File: config.mk
export PLATFORM = asap7
export DESIGN_NAME = rf_ifm_ring
export DESIGN_NICKNAME = d
export VERILOG_FILES = /design/src/rtl/rf_ifm_pkg.sv /design/src/rtl/rf_ifm_mem.sv /design/src/rtl/rf_ifm_ring.sv
export SDC_FILE = /design/constraint.sdc
export NUM_CORES = 1
export LEC_CHECK = 0
export BUFFER_PORTS_ARGS = -buffer_cell BUFx4_ASAP7_75t_R
export CAP_MARGIN = 5
export CORE_ASPECT_RATIO = 0.7
export CORE_MARGIN = 1
export CORE_UTILIZATION = 46
export CORNER = BC
export CTS_CLUSTER_DIAMETER = 25
export DETAILED_ROUTE_END_ITERATION = 6
export GPL_TIMING_DRIVEN = 0
export HOLD_SLACK_MARGIN = 12.0
export PLACE_DENSITY = 0.75
export RECOVER_POWER = 50
export SLEW_MARGIN = 20
export SYNTH_ARGS = -nofsm -noshare
export SYNTH_HDL_FRONTEND = slang
export SYNTH_SLANG_ARGS = --single-unit
File: constraint.sdc
# times in ps, capacitances in fF
create_clock -name clk -period 610 [get_ports clk]
set_clock_uncertainty 15 [all_clocks]
set_input_delay 30.5 -clock clk [delete_from_list [all_inputs] [get_ports clk]]
set_output_delay 30.5 -clock clk [all_outputs]
set_load 2 [all_outputs]
File: src/rtl/rf_ifm_pkg.sv
`default_nettype none
// ============================================================================
// Module   : rf_ifm_pkg
// Brief    : Shared defaults and pointer-width helpers for the IFM row ring.
// Revision : 1.0 - initial release
// ============================================================================
package rf_ifm_pkg;

    localparam int unsigned DEF_COL   = 8;
    localparam int unsigned DEF_DW    = 8;
    localparam int unsigned DEF_DEPTH = 4;

    // Pointer width: address bits plus one wrap bit.
    function automatic int unsigned ptr_width(input int unsigned depth);
        return $clog2(depth) + 1;
    endfunction

    // Address width into the row storage (at least one bit).
    function automatic int unsigned addr_width(input int unsigned depth);
        return (depth > 1) ? $clog2(depth) : 1;
    endfunction

endpackage
`default_nettype wire

File: src/rtl/rf_ifm_mem.sv
`default_nettype none
// ============================================================================
// Module   : rf_ifm_mem
// Brief    : Row storage, one synchronous write port and one asynchronous
//            read port. Contents are not reset.
// Revision : 1.0 - initial release
// ============================================================================
module rf_ifm_mem #(
    parameter int unsigned WIDTH = 64,
    parameter int unsigned DEPTH = 4,
    parameter int unsigned AW    = 2
) (
    input  logic             clk,
    input  logic             i_we,
    input  logic [AW-1:0]    i_waddr,
    input  logic [WIDTH-1:0] i_wdata,
    input  logic [AW-1:0]    i_raddr,
    output logic [WIDTH-1:0] o_rdata
);

    logic [WIDTH-1:0] r_mem [DEPTH];

    // Write the offered row on the rising edge when enabled.
    always_ff @(posedge clk) begin
        if (i_we) begin
            r_mem[i_waddr] <= i_wdata;
        end
    end

    assign o_rdata = r_mem[i_raddr];

endmodule
`default_nettype wire

File: src/rtl/rf_ifm_ring.sv
`default_nettype none
// ============================================================================
// Module   : rf_ifm_ring
// Brief    : Input-feature-map row ring buffer with a reuse window. Rows are
//            popped into a registered output; a mark/rewind/release window
//            lets the consumer replay rows without freeing them.
// Revision : 1.0 - initial release
// ============================================================================
module rf_ifm_ring
    import rf_ifm_pkg::*;
#(
    parameter int unsigned COL   = DEF_COL,
    parameter int unsigned DW    = DEF_DW,
    parameter int unsigned DEPTH = DEF_DEPTH
) (
    input  logic                              clk,
    input  logic                              rst,
    input  logic                              wr_vld,
    output logic                              wr_rdy,
    input  logic signed [COL*DW-1:0]          wr_data,
    input  logic                              rd_en,
    input  logic                              rd_mark,
    input  logic                              rd_rewind,
    input  logic                              rd_release,
    output logic signed [COL*DW-1:0]          ifm_buf,
    output logic                              buf_vld,
    output logic                              empty,
    output logic                              full,
    output logic [$clog2(DEPTH+1)-1:0]        count
);

    localparam int unsigned c_PW    = ptr_width(DEPTH);
    localparam int unsigned c_AW    = addr_width(DEPTH);
    localparam int unsigned c_CNT_W = $clog2(DEPTH+1);
    localparam int unsigned c_W     = COL * DW;

    logic [c_PW-1:0] r_wr_ptr;
    logic [c_PW-1:0] r_rd_ptr;
    logic [c_PW-1:0] r_base_ptr;
    logic            r_hold;
    logic [c_W-1:0]  r_buf;
    logic            r_buf_vld;

    logic [c_PW-1:0] w_count;
    logic            w_full;
    logic            w_empty;
    logic            w_wr_fire;
    logic            w_rewind;
    logic            w_mark;
    logic            w_pop;
    logic [c_PW-1:0] w_rd_next;
    logic [c_PW-1:0] w_base_next;
    logic            w_hold_next;
    logic [c_W-1:0]  w_rd_row;

    // Occupancy is measured from the window base so held rows stay counted.
    assign w_count   = r_wr_ptr - r_base_ptr;
    assign w_full    = (w_count == c_PW'(DEPTH));
    assign w_empty   = (r_wr_ptr == r_rd_ptr);
    // Ready depends only on registered pointers, so a slot freed by a pop
    // becomes writable one cycle later.
    assign w_wr_fire = wr_vld && !w_full;

    // Resolve control priority and compute next read/base/hold state.
    always_comb begin
        w_rewind    = rd_rewind && !rd_release && r_hold;
        w_mark      = rd_mark && !rd_release && !rd_rewind;
        w_pop       = rd_en && !w_empty && !w_rewind;
        w_rd_next   = r_rd_ptr;
        w_base_next = r_base_ptr;
        w_hold_next = r_hold;
        if (w_rewind) begin
            w_rd_next = r_base_ptr;
        end else if (w_pop) begin
            w_rd_next = r_rd_ptr + c_PW'(1);
        end
        if (rd_release) begin
            w_hold_next = 1'b0;
            w_base_next = w_rd_next;
        end else if (w_rewind) begin
            w_base_next = r_base_ptr;
        end else if (w_mark) begin
            // Window starts at the row about to be popped, not after it.
            w_hold_next = 1'b1;
            w_base_next = r_rd_ptr;
        end else if (!r_hold) begin
            w_base_next = w_rd_next;
        end
    end

    // Pointer and window-state registers.
    always_ff @(posedge clk or posedge rst) begin
        if (rst) begin
            r_wr_ptr   <= '0;
            r_rd_ptr   <= '0;
            r_base_ptr <= '0;
            r_hold     <= 1'b0;
        end else begin
            if (w_wr_fire) begin
                r_wr_ptr <= r_wr_ptr + c_PW'(1);
            end
            r_rd_ptr   <= w_rd_next;
            r_base_ptr <= w_base_next;
            r_hold     <= w_hold_next;
        end
    end

    // Output row register: loads on a pop, otherwise holds.
    always_ff @(posedge clk or posedge rst) begin
        if (rst) begin
            r_buf     <= '0;
            r_buf_vld <= 1'b0;
        end else begin
            r_buf_vld <= w_pop;
            if (w_pop) begin
                r_buf <= w_rd_row;
            end
        end
    end

    rf_ifm_mem #(
        .WIDTH (c_W),
        .DEPTH (DEPTH),
        .AW    (c_AW)
    ) u_mem (
        .clk     (clk),
        .i_we    (w_wr_fire),
        .i_waddr (r_wr_ptr[c_AW-1:0]),
        .i_wdata (wr_data),
        .i_raddr (r_rd_ptr[c_AW-1:0]),
        .o_rdata (w_rd_row)
    );

    assign wr_rdy  = !w_full;
    assign full    = w_full;
    assign empty   = w_empty;
    assign count   = c_CNT_W'(w_count);
    assign ifm_buf = r_buf;
    assign buf_vld = r_buf_vld;

endmodule
`default_nettype wire

======== Word-level counts from Yosys, hierarchy flattened ========
Memories as Yosys holds them, arrays and structs flattened. A register that Yosys moved wholly into a read port is not among the register bits.
Index checks and enable logic that the tools add are counted.
word-level totals
  memories kept ........................... 1
  output and inout port bits .............. 71
  flip-flop bits (word level) ............. 11
  RAM bits ................................ 256
  bits in latches ......................... 0
  ROM bits ................................ 0
  bits of input ports ..................... 71
  logic and storage cells ................. 39
operators by class
  reduce and logical (&&, ||, !) cells .... 15
  multiply operators ...................... 0
  bitwise logic cells ..................... 0
  muxes and demuxes ....................... 11
  shift operators ......................... 0
  equality and inequality tests ........... 4
  add/subtract/negate cells ............... 3
  $lt $le $gt $ge ......................... 0
  divide/modulo/power cells ............... 0
memories
  memory       depth  bits a word  rd ports  clocked after Yosys merged registers in  write ports  RTL line          RTL
  u_mem.r_mem  4      64           1         1                                        1            rf_ifm_mem.sv:21  logic [WIDTH-1:0] r_mem [DEPTH];
operator list
  operator                                                                 number
  3-bit 2-to-1 mux                                                         6
  1-bit logical AND                                                        7
  3-bit by 1-bit adder with 3-bit output, second input constant            2
  1-bit logical NOT                                                        5
  1-bit 2-to-1 mux                                                         5
  2-bit AND reduction                                                      2
  3-bit == test                                                            1
  3-bit == test, second input constant                                     1
  3-bit by 2-bit inequality test with 1-bit output, second input constant  1
  3-bit subtractor                                                         1
  2-bit inequality test, second input constant                             1
  2-bit nonzero test                                                       1

======== Longest topological paths before layout ========
Gate-level depths: netlist of run 1.
  depth after elaboration ................. 11
  mapped depth ............................ 11
  mapped depth without buffers ............ 8

======== By module ========
From an unflattened synthesis of run 1, not the netlist that was laid out.
second synthesis, totals
  cell total of the unflattened synthesis .. 1793
  area total of the unflattened synthesis .. 232.857 µm²
modules (own cells, without submodules)
  module       times used  seq. area each (µm²)  area an instance (µm²)  cells each
  rf_ifm_mem   1           74.650                178.474                 1422
  rf_ifm_ring  1           28.431                54.383                  371

======== Worst setup path before layout of run 1 ========
Ideal clock, no wire load.
  path kind ............................... reg2reg
  start ................................... register r_wr_ptr[0]
  end ..................................... memory u_mem.r_mem[3][54]
  period minus slack after synthesis ...... 278.2 ps
  data required time ...................... 579.8 ps
  slack ................................... 331.8 ps
  buffers on the path ..................... 3
  data arrival time ....................... 248.1 ps
  setup time .............................. 15.2 ps
  stages on the path, launching flop included .. 12
  cells stage by stage .................... DFFASRHQNx1 > BUFx3 > INVx1 > OR2x2 > FAx1 > XNOR2x1 > XNOR2x2 > AOI211x1 > BUFx3 > BUFx3 > NOR2x1 > AO21x1
on the way
  cells in the longest elaborated chain, start to end .. 6
RTL lines
  item                                    RTL line            RTL
  start, declared                         rf_ifm_ring.sv:37   logic [c_PW-1:0] r_wr_ptr;
  start signal, assigned                  rf_ifm_ring.sv:100  r_wr_ptr <= r_wr_ptr + c_PW'(1);
  3-bit subtractor                        rf_ifm_ring.sv:57   assign w_count = r_wr_ptr - r_base_ptr;
  via count[2]                            rf_ifm_ring.sv:29   output logic [$clog2(DEPTH+1)-1:0] count
  3-bit == test                           rf_ifm_ring.sv:58   assign w_full = (w_count == c_PW'(DEPTH));
  1-bit logical NOT                       rf_ifm_ring.sv:62   assign w_wr_fire = wr_vld && !w_full;
  1-bit logical AND                       rf_ifm_ring.sv:62
  1-bit 2-to-1 mux                        rf_ifm_mem.sv:25    if (i_we) begin
  1-bit 2-to-1 mux (implied by the code)  rf_ifm_mem.sv:26    r_mem[i_waddr] <= i_wdata;
  end, declared                           rf_ifm_mem.sv:21
The timed path passes the listed nets, and every way through them passes these cells.

======== Final worst setup path of run 1 ========
  start ................................... register r_wr_ptr[0]
  end ..................................... output port wr_rdy
on the way
  cells in the longest elaborated chain, start to end .. 3
RTL lines
  item               RTL line            RTL
  3-bit subtractor   rf_ifm_ring.sv:57
  3-bit == test      rf_ifm_ring.sv:58
  1-bit logical NOT  rf_ifm_ring.sv:134  assign wr_rdy = !w_full;
  end, declared      rf_ifm_ring.sv:19   output logic wr_rdy,
No other way between the ends.

==> impl_metrics.py, run 1 <==
metrics = {
    "outcome": {
        "outcome": "finished clean",
    },
    "worst_setup_path": {
        "cpMostUsedCell": "INVx1",
        "worstSetupStartpointType": "register",
        "end_kind": "output pin",
        "cpPeakStageDelay_ps": 39,
        "rrSetupSlack_ps": 287,
        "worst_path_max_delay_cell": "DFFASRHQNx1",
        "required_ps": 565,
        "crit_arrival_ps": 285,
        "critPathKind": "register to output pin",
        "crit_path_max_fanout": 7,
        "worstPathCellList": "BUFx2 -> INVx1 -> OR2x2 -> FAx1 -> XNOR2x1 -> XNOR2x2 -> AND2x2 -> INVx1 -> BUFx4",
    },
    "global_routing": {
        "track_usage_pct": 10.8,
        "grt_overflow": 0,
        "busiest_layer": "M2",
        "grt_pass1_vias": 15300,
        "grt_util_m3_pct": 22.1,
        "grt_pass1_wl_mm": 7.70,
        "m2_usage_pct": 26.3,
        "grt_max_degree": 30,
        "use_m4_pct": 2.35,
    },
    "hold_path": {
        "holdCritPathClass": "input pin to register",
    },
    "final_layout": {
        "drive_gt1_share_pct": 38.3,
        "layout-area-overhead-vs-synth_pct": 25.6,
        "finalNonFillerCells": 2365,
        "diodes": 0,
        "fillers": 2324,
        "stdcell_area_sq_um": 265,
        "final-seq-area_sq_um": 103,
        "multi_input_area_sq_um": 89.7,
        "nets": 2260,
    },
    "timing": {
        "max_freq_mhz": 3030,
        "setup-tns-final_ps": 0,
        "hold_slack_ps": 11.9,
        "slew_violations": 0,
        "tightestPinTransition_ps": 114,
        "setup-violations-final": 0,
        "grt_setup_unrepaired": "false",
        "finalHoldViolCount": 0,
        "post-route-period-util_pct": 54.2,
        "final.min_clock_period_ps": 331,
        "maxSlewHeadroom_pct": 64.3,
    },
    "drt": {
        "wl_m3_mm": 2.37,
        "vias_per_cell": 6.87,
        "wl_per_cell_microns": 2.10,
        "drc": 0,
        "drt-initial-drc-count": 349,
        "routed_wirelength_mm": 4.97,
        "wl_m4_microns": 553,
        "routedLengthm2_mm": 1.91,
        "firstDrtPassIters": 4,
        "vias": 16200,
        "final_antenna_net_count": 0,
    },
    "placement": {
        "dp_cells": 1992,
        "hpwl_mm": 3.39,
        "placed_cell_area_sq_um": 234,
        "gp_congestion": 0.573,
        "io_buffer_count": 141,
    },
    "yosys": {
        "synth.avg_cell_area_sq_um": 0.131,
        "synth_flop_cell": "DFFHQNx1",
        "synthDistinctLibCells": 28,
        "synthTopCellsByArea": "DFFHQNx1 (35%), DFFASRHQNx1 (13%), NOR2x1 (11%), AO21x1 (11%), OA211x2 (7.1%)",
        "async_flop_share_pct": 22.7,
        "synthCells": 1609,
        "yosysMostFrequentCell": "NOR2x1",
        "yosys-top-cells-count": "NOR2x1 (262), AO21x1 (260), DFFHQNx1 (256)",
        "netlist_area_sq_um": 211,
        "seq_area_frac_synth_pct": 48.9,
        "synth_top_area_cell": "DFFHQNx1",
        "yosysTopAreaCellShare_pct": 35.4,
        "yosys_register_bits": 331,
        "ys.warnings.count": 1,
    },
    "floorplan": {
        "die_w_microns": 27.6,
        "io_pins": 142,
        "die_area_sq_um": 549,
        "start_util_pct": 46.3,
        "coreArea_sq_um": 455,
        "rows": 66,
        "die_h_microns": 19.9,
    },
    "clock_network": {
        "cts_made_buffers": 17,
        "h-tree-depth": 1,
        "cts_tree": "built",
        "clk_latency_ps": 70,
        "cts_buffer_depth": 3,
        "post_cts_resized": 0,
        "clock-sinks": 331,
        "clock-root-buffer": "BUFx8",
        "clk_pin_slew_worst_paths_ps": 22,
    },
    "power": {
        "peakVddDrop_v": 0.00570,
        "pwr_density_cell_nw_per_um2": 19000,
        "leakagePower_uw": 0.151,
    },
    "run": {
        "maxCapViolCount": 0,
    },
}
## path summary, 6_finish.rpt
kind,startpoint,endpoint,cells after the start
setup / recovery,r_wr_ptr[0],wr_rdy,9
hold / removal,wr_data[45],u_mem.r_mem[2][45],6
setup reg to reg,r_wr_ptr[0],u_mem.r_mem[3][48],12
hold reg to reg,ifm_buf[33],ifm_buf[33],2
max in group asynchronous,rst,ifm_buf[2],8
min in group asynchronous,rst,ifm_buf[33],7
## per-layer routing
metal  vias up  share of wire (%)
M4         132                 11
M7           -                  0
M6           0                  0
M5           0                2.8
M3        1066                 48
M2        8779                 38
M1        6270                  -
## report_power, final
part | leakage, uW | total, uW | internal [uW] | switching, uW
Combinational | 0.0960 | 2580 | 1390 | 1190
Clock | 0.00620 | 564 | 276 | 288
Sequential | 0.0489 | 1900 | 1600 | 296
Total | 0.151 | 5040 | 3270 | 1770
## layout make-up
cell class / count / area share (%)
Clock inverter: 5 / 0.176
Sequential cell: 331 / 38.9
Tap cell: 166 / 1.83
Multi-Input combinational cell: 953 / 33.9
Timing Repair Buffer: 486 / 14.9
Tie cell: 75 / 1.24
Clock buffer: 25 / 2.28
Inverter: 209 / 3.45
Buffer: 115 / 3.26
## critical path: cells and delay by family, from the launching register on
family	cells	cell delay, ps
xor+xnor	2	56
fa+ha+maj	1	20
buf+inv	4	59
flops	1	39
simple gates	2	42
## sequential cells by signal, indices dropped and copies added, names as in the netlist
| signal | cells |
|---|---|
| u_mem.r_mem | 256 |
| ifm_buf | 64 |
| r_base_ptr | 3 |
| r_rd_ptr | 3 |
| r_wr_ptr | 3 |
| buf_vld | 1 |
| r_hold | 1 |
## cells by family after synthesis
group	synth area share [%]
compound gates	22.1
flops	48.9
simple gates	19.7
fa+ha+maj	0.0969
other cells	0.0208
buf+inv	8.49
xor+xnor	0.692
## stage by stage
step                total power [uW]  setup slack (ps)  util (%)
global placement                4300               305      51.2
detailed placement              4330               302      51.4
floorplan                       3870               332         -
finish                          5040               279      58.1
global route                    5190               268      58.1
CTS                             5040               283      58.3
## layout by cell type, fill, tap and decap left out, types with 2 or more instances in the layout
cell,synthesis,routed
OA21x2,68,68
DFFHQNx1,256,256
INVx1,209,209
BUFx2,90,446
OA211x2,129,129
AOI211x1,2,2
INVx3,0,2
INVx4,0,2
BUFx16f,0,14
BUFx4,0,141
AND3x1,3,3
OR3x1,67,67
NAND2x1,132,132
AO21x1,260,260
BUFx3,25,16
DFFASRHQNx1,75,75
OAI21x1,4,4
AND4x1,2,2
OR2x2,2,2
AOI21x1,4,4
AND2x2,3,3
XNOR2x2,5,5
TIEHIx1,1,75
BUFx8,0,4
BUFx4f,0,4
NOR2x1,262,262
XOR2x2,3,3
## what timing repair did
item	4_1_cts	5_1_grt
hold buffers	343	0
endpoints found under the hold margin	303	0
setup endpoints to repair	0	0
setup buffers	0	0
No activity file was read; power rests on OpenSTA's default activity.
==> inputs of run 2 (changes only) <==
--- a/config.mk
+++ b/config.mk
@@ -15,7 +15,7 @@
 export DETAILED_ROUTE_END_ITERATION = 6
 export GPL_TIMING_DRIVEN = 0
 export HOLD_SLACK_MARGIN = 12.0
-export PLACE_DENSITY = 0.75
+export PLACE_DENSITY = 0.77
 export RECOVER_POWER = 50
 export SLEW_MARGIN = 20
 export SYNTH_ARGS = -nofsm -noshare
==> constraint.sdc (replaced) <==
# times in ps, capacitances in fF
create_clock -name clk -period 290 [get_ports clk]
set_clock_uncertainty 15 [all_clocks]
set_input_delay 14.5 -clock clk [delete_from_list [all_inputs] [get_ports clk]]
set_output_delay 14.5 -clock clk [all_outputs]
set_load 2 [all_outputs]
==> impl_metrics.py, run 2 (synthesized netlist as in run 1, its figures left out) <==
metrics = {
    "outcome": {
        "outcome": "finished clean",
    },
    "drt": {
        "routed_wirelength_mm": 5.00,
        "vias": 16500,
        "wl_m4_microns": 562,
        "routedLengthm2_mm": 1.94,
        "vias_per_cell": 6.88,
        "firstDrtPassIters": 4,
        "drc": 0,
        "wl_m3_mm": 2.36,
        "drt-initial-drc-count": 325,
        "highest_layer": "M5",
        "wl_per_cell_microns": 2.09,
        "final_antenna_net_count": 0,
    },
    "power": {
        "p_int_uw": 6840,
        "combPwrFrac_pct": 50.7,
        "clkPwrFrac_pct": 11.5,
        "finalPower_uw": 10600,
        "pwr_density_cell_nw_per_um2": 39200,
        "p_switching_uw": 3710,
        "peakVddDrop_v": 0.00999,
        "leakagePower_uw": 0.156,
        "p_seq_share_pct": 37.8,
        "switching_share_pct": 35.2,
    },
    "timing": {
        "grt_setup_unrepaired": "true",
        "final.min_clock_period_ps": 288,
        "layout_setup_ws_ps": 1.62,
        "setup-tns-final_ps": 0,
        "max_freq_mhz": 3470,
        "tightestPinTransition_ps": 112,
        "finalHoldViolCount": 0,
        "maxSlewHeadroom_pct": 65.0,
        "setup-violations-final": 0,
        "slew_violations": 0,
        "post-route-period-util_pct": 99.4,
    },
    "worst_setup_path": {
        "end_kind": "output pin",
        "worstPathCellList": "INVx3 -> OR2x2 -> FAx1 -> XNOR2x1 -> XNOR2x2 -> AND2x4 -> INVx2 -> BUFx6f",
        "timing.rr.start": "r_wr_ptr[0]",
        "critPathKind": "register to output pin",
        "worstSetupStartpointType": "register",
        "crit_arrival_ps": 259,
        "rrSetupSlack_ps": 8,
        "crit_path_max_fanout": 7,
        "critPathLaunch": "r_wr_ptr[0]",
        "reg2reg_to": "u_mem.r_mem[3][30]",
        "worst_path_max_delay_cell": "DFFASRHQNx1",
        "cpPeakStageDelay_ps": 49,
        "crit_family": "XOR/XNOR gates",
        "required_ps": 261,
        "critical_path_buf_inv_count": 3,
        "rr_worst_depth": 11,
    },
    "run": {
        "maxCapViolCount": 0,
    },
    "final_layout": {
        "drive_gt1_share_pct": 39.3,
        "largest_reg_flops": 256,
        "top_register": "u_mem.r_mem",
        "nets": 2291,
        "final_core_util_pct": 59.1,
        "mostFrequentLayoutCells": "BUFx2 (437), NOR2x1 (262), AO21x1 (260)",
        "fillers": 2245,
        "diodes": 0,
        "layout-area-overhead-vs-synth_pct": 27.7,
        "layout_commonest_cell": "BUFx2",
        "finalNonFillerCells": 2395,
    },
    "clock_network": {
        "h-tree-depth": 1,
        "cts_tree": "built",
        "clk_pin_slew_worst_paths_ps": 18,
        "clk_latency_ps": 66,
        "clock-sinks": 331,
        "cts_made_buffers": 17,
        "cts_buffer_depth": 3,
        "clock-root-buffer": "BUFx8",
    },
    "global_routing": {
        "grt_pass1_wl_mm": 7.71,
        "grt_max_degree": 29,
        "grt_overflow": 0,
        "track_usage_pct": 10.8,
        "grt_pass1_vias": 15400,
    },
    "hold_path": {
        "min-delay-start": "wr_data[44]",
        "holdCritPathClass": "input pin to register",
        "holdPathStages": 7,
        "min_to": "u_mem.r_mem[0][44]",
    },
    "placement": {
        "place_ws_ps": -19.1,
        "dp_cells": 1992,
        "hpwl_mm": 3.38,
        "gp_congestion": 0.569,
        "io_buffer_count": 141,
    },
    "floorplan": {
        "rows": 66,
        "die_area_sq_um": 549,
        "die_w_microns": 27.6,
        "start_util_pct": 46.3,
        "io_pins": 142,
        "die_h_microns": 19.9,
        "coreArea_sq_um": 455,
    },
}
[run 2: changes by cell type in the layout (fill, tap and decap cells not counted), moves of 2 or more]
| cell | previous run | this run |
|---|---|---|
| INVx4 | 2 | 0 |
| INVx3 | 2 | 5 |
| BUFx4f | 4 | 13 |
| BUFx2 | 446 | 437 |
| BUFx6f | 0 | 6 |
| BUFx3 | 16 | 35 |
| INVx5 | 0 | 3 |
| INVx1 | 209 | 207 |
| BUFx12f | 0 | 3 |
[run 2: worst max path at each step]
stage | to | slack (ps) | depth (start not counted)
2_1_floorplan | u_mem.r_mem[3][54] | 12 | 11
6_report | wr_rdy | 2 | 8
4_1_cts | wr_rdy | -4 | 9
3_3_place_gp | u_mem.r_mem[3][51] | -16 | 11
3_5_place_dp | u_mem.r_mem[3][51] | -19 | 11
5_1_grt | wr_rdy | -8 | 8
[run 2: worst min-delay path, delay by kind of cell]
kind / cells / cell delay [ps]
AOI/OAI and AO/OA: 1 / 15
buffers and inverters: 6 / 79
[run 2: final cells by class]
type	count	area (sq um)	area share [%]
Buffer	114	9.93	3.69
Clock buffer	22	6.08	2.26
Clock inverter	7	0.598	0.222
Inverter	209	9.19	3.42
Multi-Input combinational cell	953	89.7	33.4
Sequential cell	331	103	38.3
Tap cell	166	4.84	1.80
Tie cell	75	3.28	1.22
Timing Repair Buffer	518	42.2	15.7
[run 2: repair_timing]
item	in CTS	in global routing
resized for setup	17	38
hold buffers	354	9
gates cloned	1	2
pin swaps	4	4
setup buffers	2	7
endpoints found under the setup margin	224	228
endpoints found under the hold margin	319	19
[run 2: layer usage]
layer	global-route usage [%]	vias to the layer above
M1	-	6331
M2	26.3	8867
M3	22.1	1151
M4	2.03	140
M5	1.66	0
M6	0	0
M7	0	-
[run 2: power by group through the flow]
| stage | Clock [uW] | Combinational [uW] | Sequential [uW] |
|---|---|---|---|
| 6_report | 1210 | 5350 | 3990 |
| 3_3_place_gp | 0 | 5000 | 4040 |
| 2_1_floorplan | 0 | 4140 | 4000 |
| 4_1_cts | 1220 | 5240 | 3990 |
| 3_5_place_dp | 0 | 5060 | 4050 |
| 5_1_grt | 1260 | 5560 | 4030 |
[run 2: metrics by stage]
stage,instance area [sq um],hold slack [ps]
floorplan,214,3.08
global placement,233,22.9
detailed placement,234,22.9
CTS,267,12.6
global route,269,12.2
finish,269,13.4
==> inputs of run 3 (changes only) <==
--- a/config.mk
+++ b/config.mk
@@ -15,8 +15,9 @@
 export DETAILED_ROUTE_END_ITERATION = 6
 export GPL_TIMING_DRIVEN = 0
 export HOLD_SLACK_MARGIN = 12.0
-export PLACE_DENSITY = 0.77
+export PLACE_DENSITY = 0.67
 export RECOVER_POWER = 50
+export SKIP_CTS_REPAIR_TIMING = 1
 export SLEW_MARGIN = 20
 export SYNTH_ARGS = -nofsm -noshare
 export SYNTH_HDL_FRONTEND = slang
==> impl_metrics.py, run 3 (synthesized netlist as in run 1, its figures left out) <==
metrics = {
    "outcome": {
        "outcome": "finished with violations",
        "violations": "setup timing",
    },
    "final_layout": {
        "layout_commonest_cell": "BUFx2",
        "top_register": "u_mem.r_mem",
        "drive_gt1_share_pct": 41.0,
        "nets": 2322,
        "diodes": 0,
        "mostFrequentLayoutCells": "BUFx2 (450), AO21x1 (260), DFFHQNx1 (256)",
        "stdcell_area_sq_um": 274,
        "layout-area-overhead-vs-synth_pct": 30.2,
        "largest_reg_flops": 256,
    },
    "clock_network": {
        "cts_made_buffers": 18,
        "clock-sinks": 331,
        "cts_tree": "built",
        "cts_buffer_depth": 3,
        "clock-root-buffer": "BUFx8",
        "h-tree-depth": 1,
        "clk_latency_ps": 68,
        "clk_pin_slew_worst_paths_ps": 17,
    },
    "floorplan": {
        "rows": 66,
        "io_pins": 142,
        "die_w_microns": 27.6,
        "coreArea_sq_um": 455,
        "die_h_microns": 19.9,
        "start_util_pct": 46.3,
        "die_area_sq_um": 549,
    },
    "power": {
        "switching_share_pct": 35.0,
        "peakVddDrop_v": 0.0103,
        "finalPower_uw": 10800,
        "leakagePower_uw": 0.161,
        "p_switching_uw": 3780,
        "pwr_density_cell_nw_per_um2": 39400,
        "p_int_uw": 7030,
        "clkPwrFrac_pct": 11.8,
        "combPwrFrac_pct": 51.1,
        "p_seq_share_pct": 37.1,
    },
    "global_routing": {
        "grt_pass1_vias": 13200,
        "use_m4_pct": 2.35,
        "m2_usage_pct": 26.8,
        "grt_max_degree": 31,
        "busiest_layer": "M2",
        "grt_util_m3_pct": 19.2,
        "grt_overflow": 0,
        "track_usage_pct": 10.3,
        "grt_pass1_wl_mm": 7.14,
    },
    "drt": {
        "wl_m3_mm": 2.38,
        "drt-initial-drc-count": 246,
        "drc": 0,
        "wl_m4_microns": 515,
        "firstDrtPassIters": 4,
        "final_antenna_net_count": 0,
        "vias_per_cell": 6.81,
        "routedLengthm2_mm": 2.09,
        "routed_wirelength_mm": 5.09,
        "wl_per_cell_microns": 2.10,
        "vias": 16500,
    },
    "run": {
        "maxCapViolCount": 0,
    },
    "worst_setup_path": {
        "crit_path_end": "u_mem.r_mem[1][31]",
        "reg2reg_to": "u_mem.r_mem[1][31]",
        "critPathLaunch": "r_wr_ptr[0]",
        "required_ps": 335,
        "rr_worst_depth": 12,
        "crit_arrival_ps": 337,
        "worstSetupStartpointType": "register",
        "end_kind": "register",
        "rrSetupSlack_ps": -3,
        "timing.rr.start": "r_wr_ptr[0]",
        "crit_path_max_fanout": 10,
        "critPathKind": "register to register",
    },
    "timing": {
        "setup-violations-final": 31,
        "slew_violations": 0,
        "maxSlewHeadroom_pct": 56.5,
        "layout_setup_ws_ps": -2.87,
        "hold_slack_ps": 13.0,
        "setup-tns-final_ps": -26.3,
        "grt_setup_unrepaired": "true",
        "finalHoldViolCount": 0,
        "final.min_clock_period_ps": 293,
        "post-route-period-util_pct": 101,
        "tightestPinTransition_ps": 139,
        "max_freq_mhz": 3410,
    },
    "hold_path": {
        "holdCritPathClass": "input pin to register",
        "min-delay-start": "wr_data[9]",
    },
    "placement": {
        "gp_congestion": 0.558,
        "hpwl_mm": 3.33,
        "placed_cell_area_sq_um": 234,
        "io_buffer_count": 141,
    },
}
run 3: power groups by stage:
stage	Sequential, uW	Clock, uW	Combinational, uW
after floorplan	4000	0	4140
after global placement	4040	0	5030
after detailed placement	4050	0	5070
after CTS	3990	1280	5090
after global routing	4050	1320	5760
final	4010	1270	5530
run 3: worst min path at each step:
stage               cells past startpoint                 end  slack (ps)
floorplan                               1  u_mem.r_mem[3][19]           3
global route                            7   u_mem.r_mem[3][9]          11
global placement                        2  u_mem.r_mem[2][47]          23
CTS                                     2  u_mem.r_mem[0][63]         -52
finish                                  7   u_mem.r_mem[3][9]          13
detailed placement                      2         ifm_buf[35]          20
run 3: metal layers:
layer	share of wire, %	up-vias
M3	47	1019
M7	0	-
M4	10	126
M5	2.1	0
M6	0	0
M1	-	6395
M2	41	8990
run 3: cell type report:
type,instances,area [sq um]
Sequential cell,331,103
Tap cell,166,4.84
Multi-Input combinational cell,953,90.9
Tie cell,75,3.28
Buffer,115,10.6
Fill cell,2367,181
Inverter,209,9.19
Clock buffer,28,6.87
Timing Repair Buffer,547,45.1
Clock inverter,4,0.365
run 3: stage by stage:
stage,setup WS [ps],utilization [%],instances
final,-2.87,60.2,2428
after global routing,-11.4,60.2,2428
after CTS,-22.5,53.0,2024
after detailed placement,-20.0,51.4,1992
after global placement,-15.3,51.2,1990
after floorplan,11.8,-,1683
run 3: critical path, cell delays in order (launching register included):
cell         delay (ps)
DFFASRHQNx1          39
BUFx3                17
INVx3                 6
OR2x2                18
FAx1                 21
XNOR2x1              20
XNOR2x2              35
BUFx6f               17
AOI21x1              10
BUFx3                22
BUFx3                28
NOR2x1               10
AO21x1               16
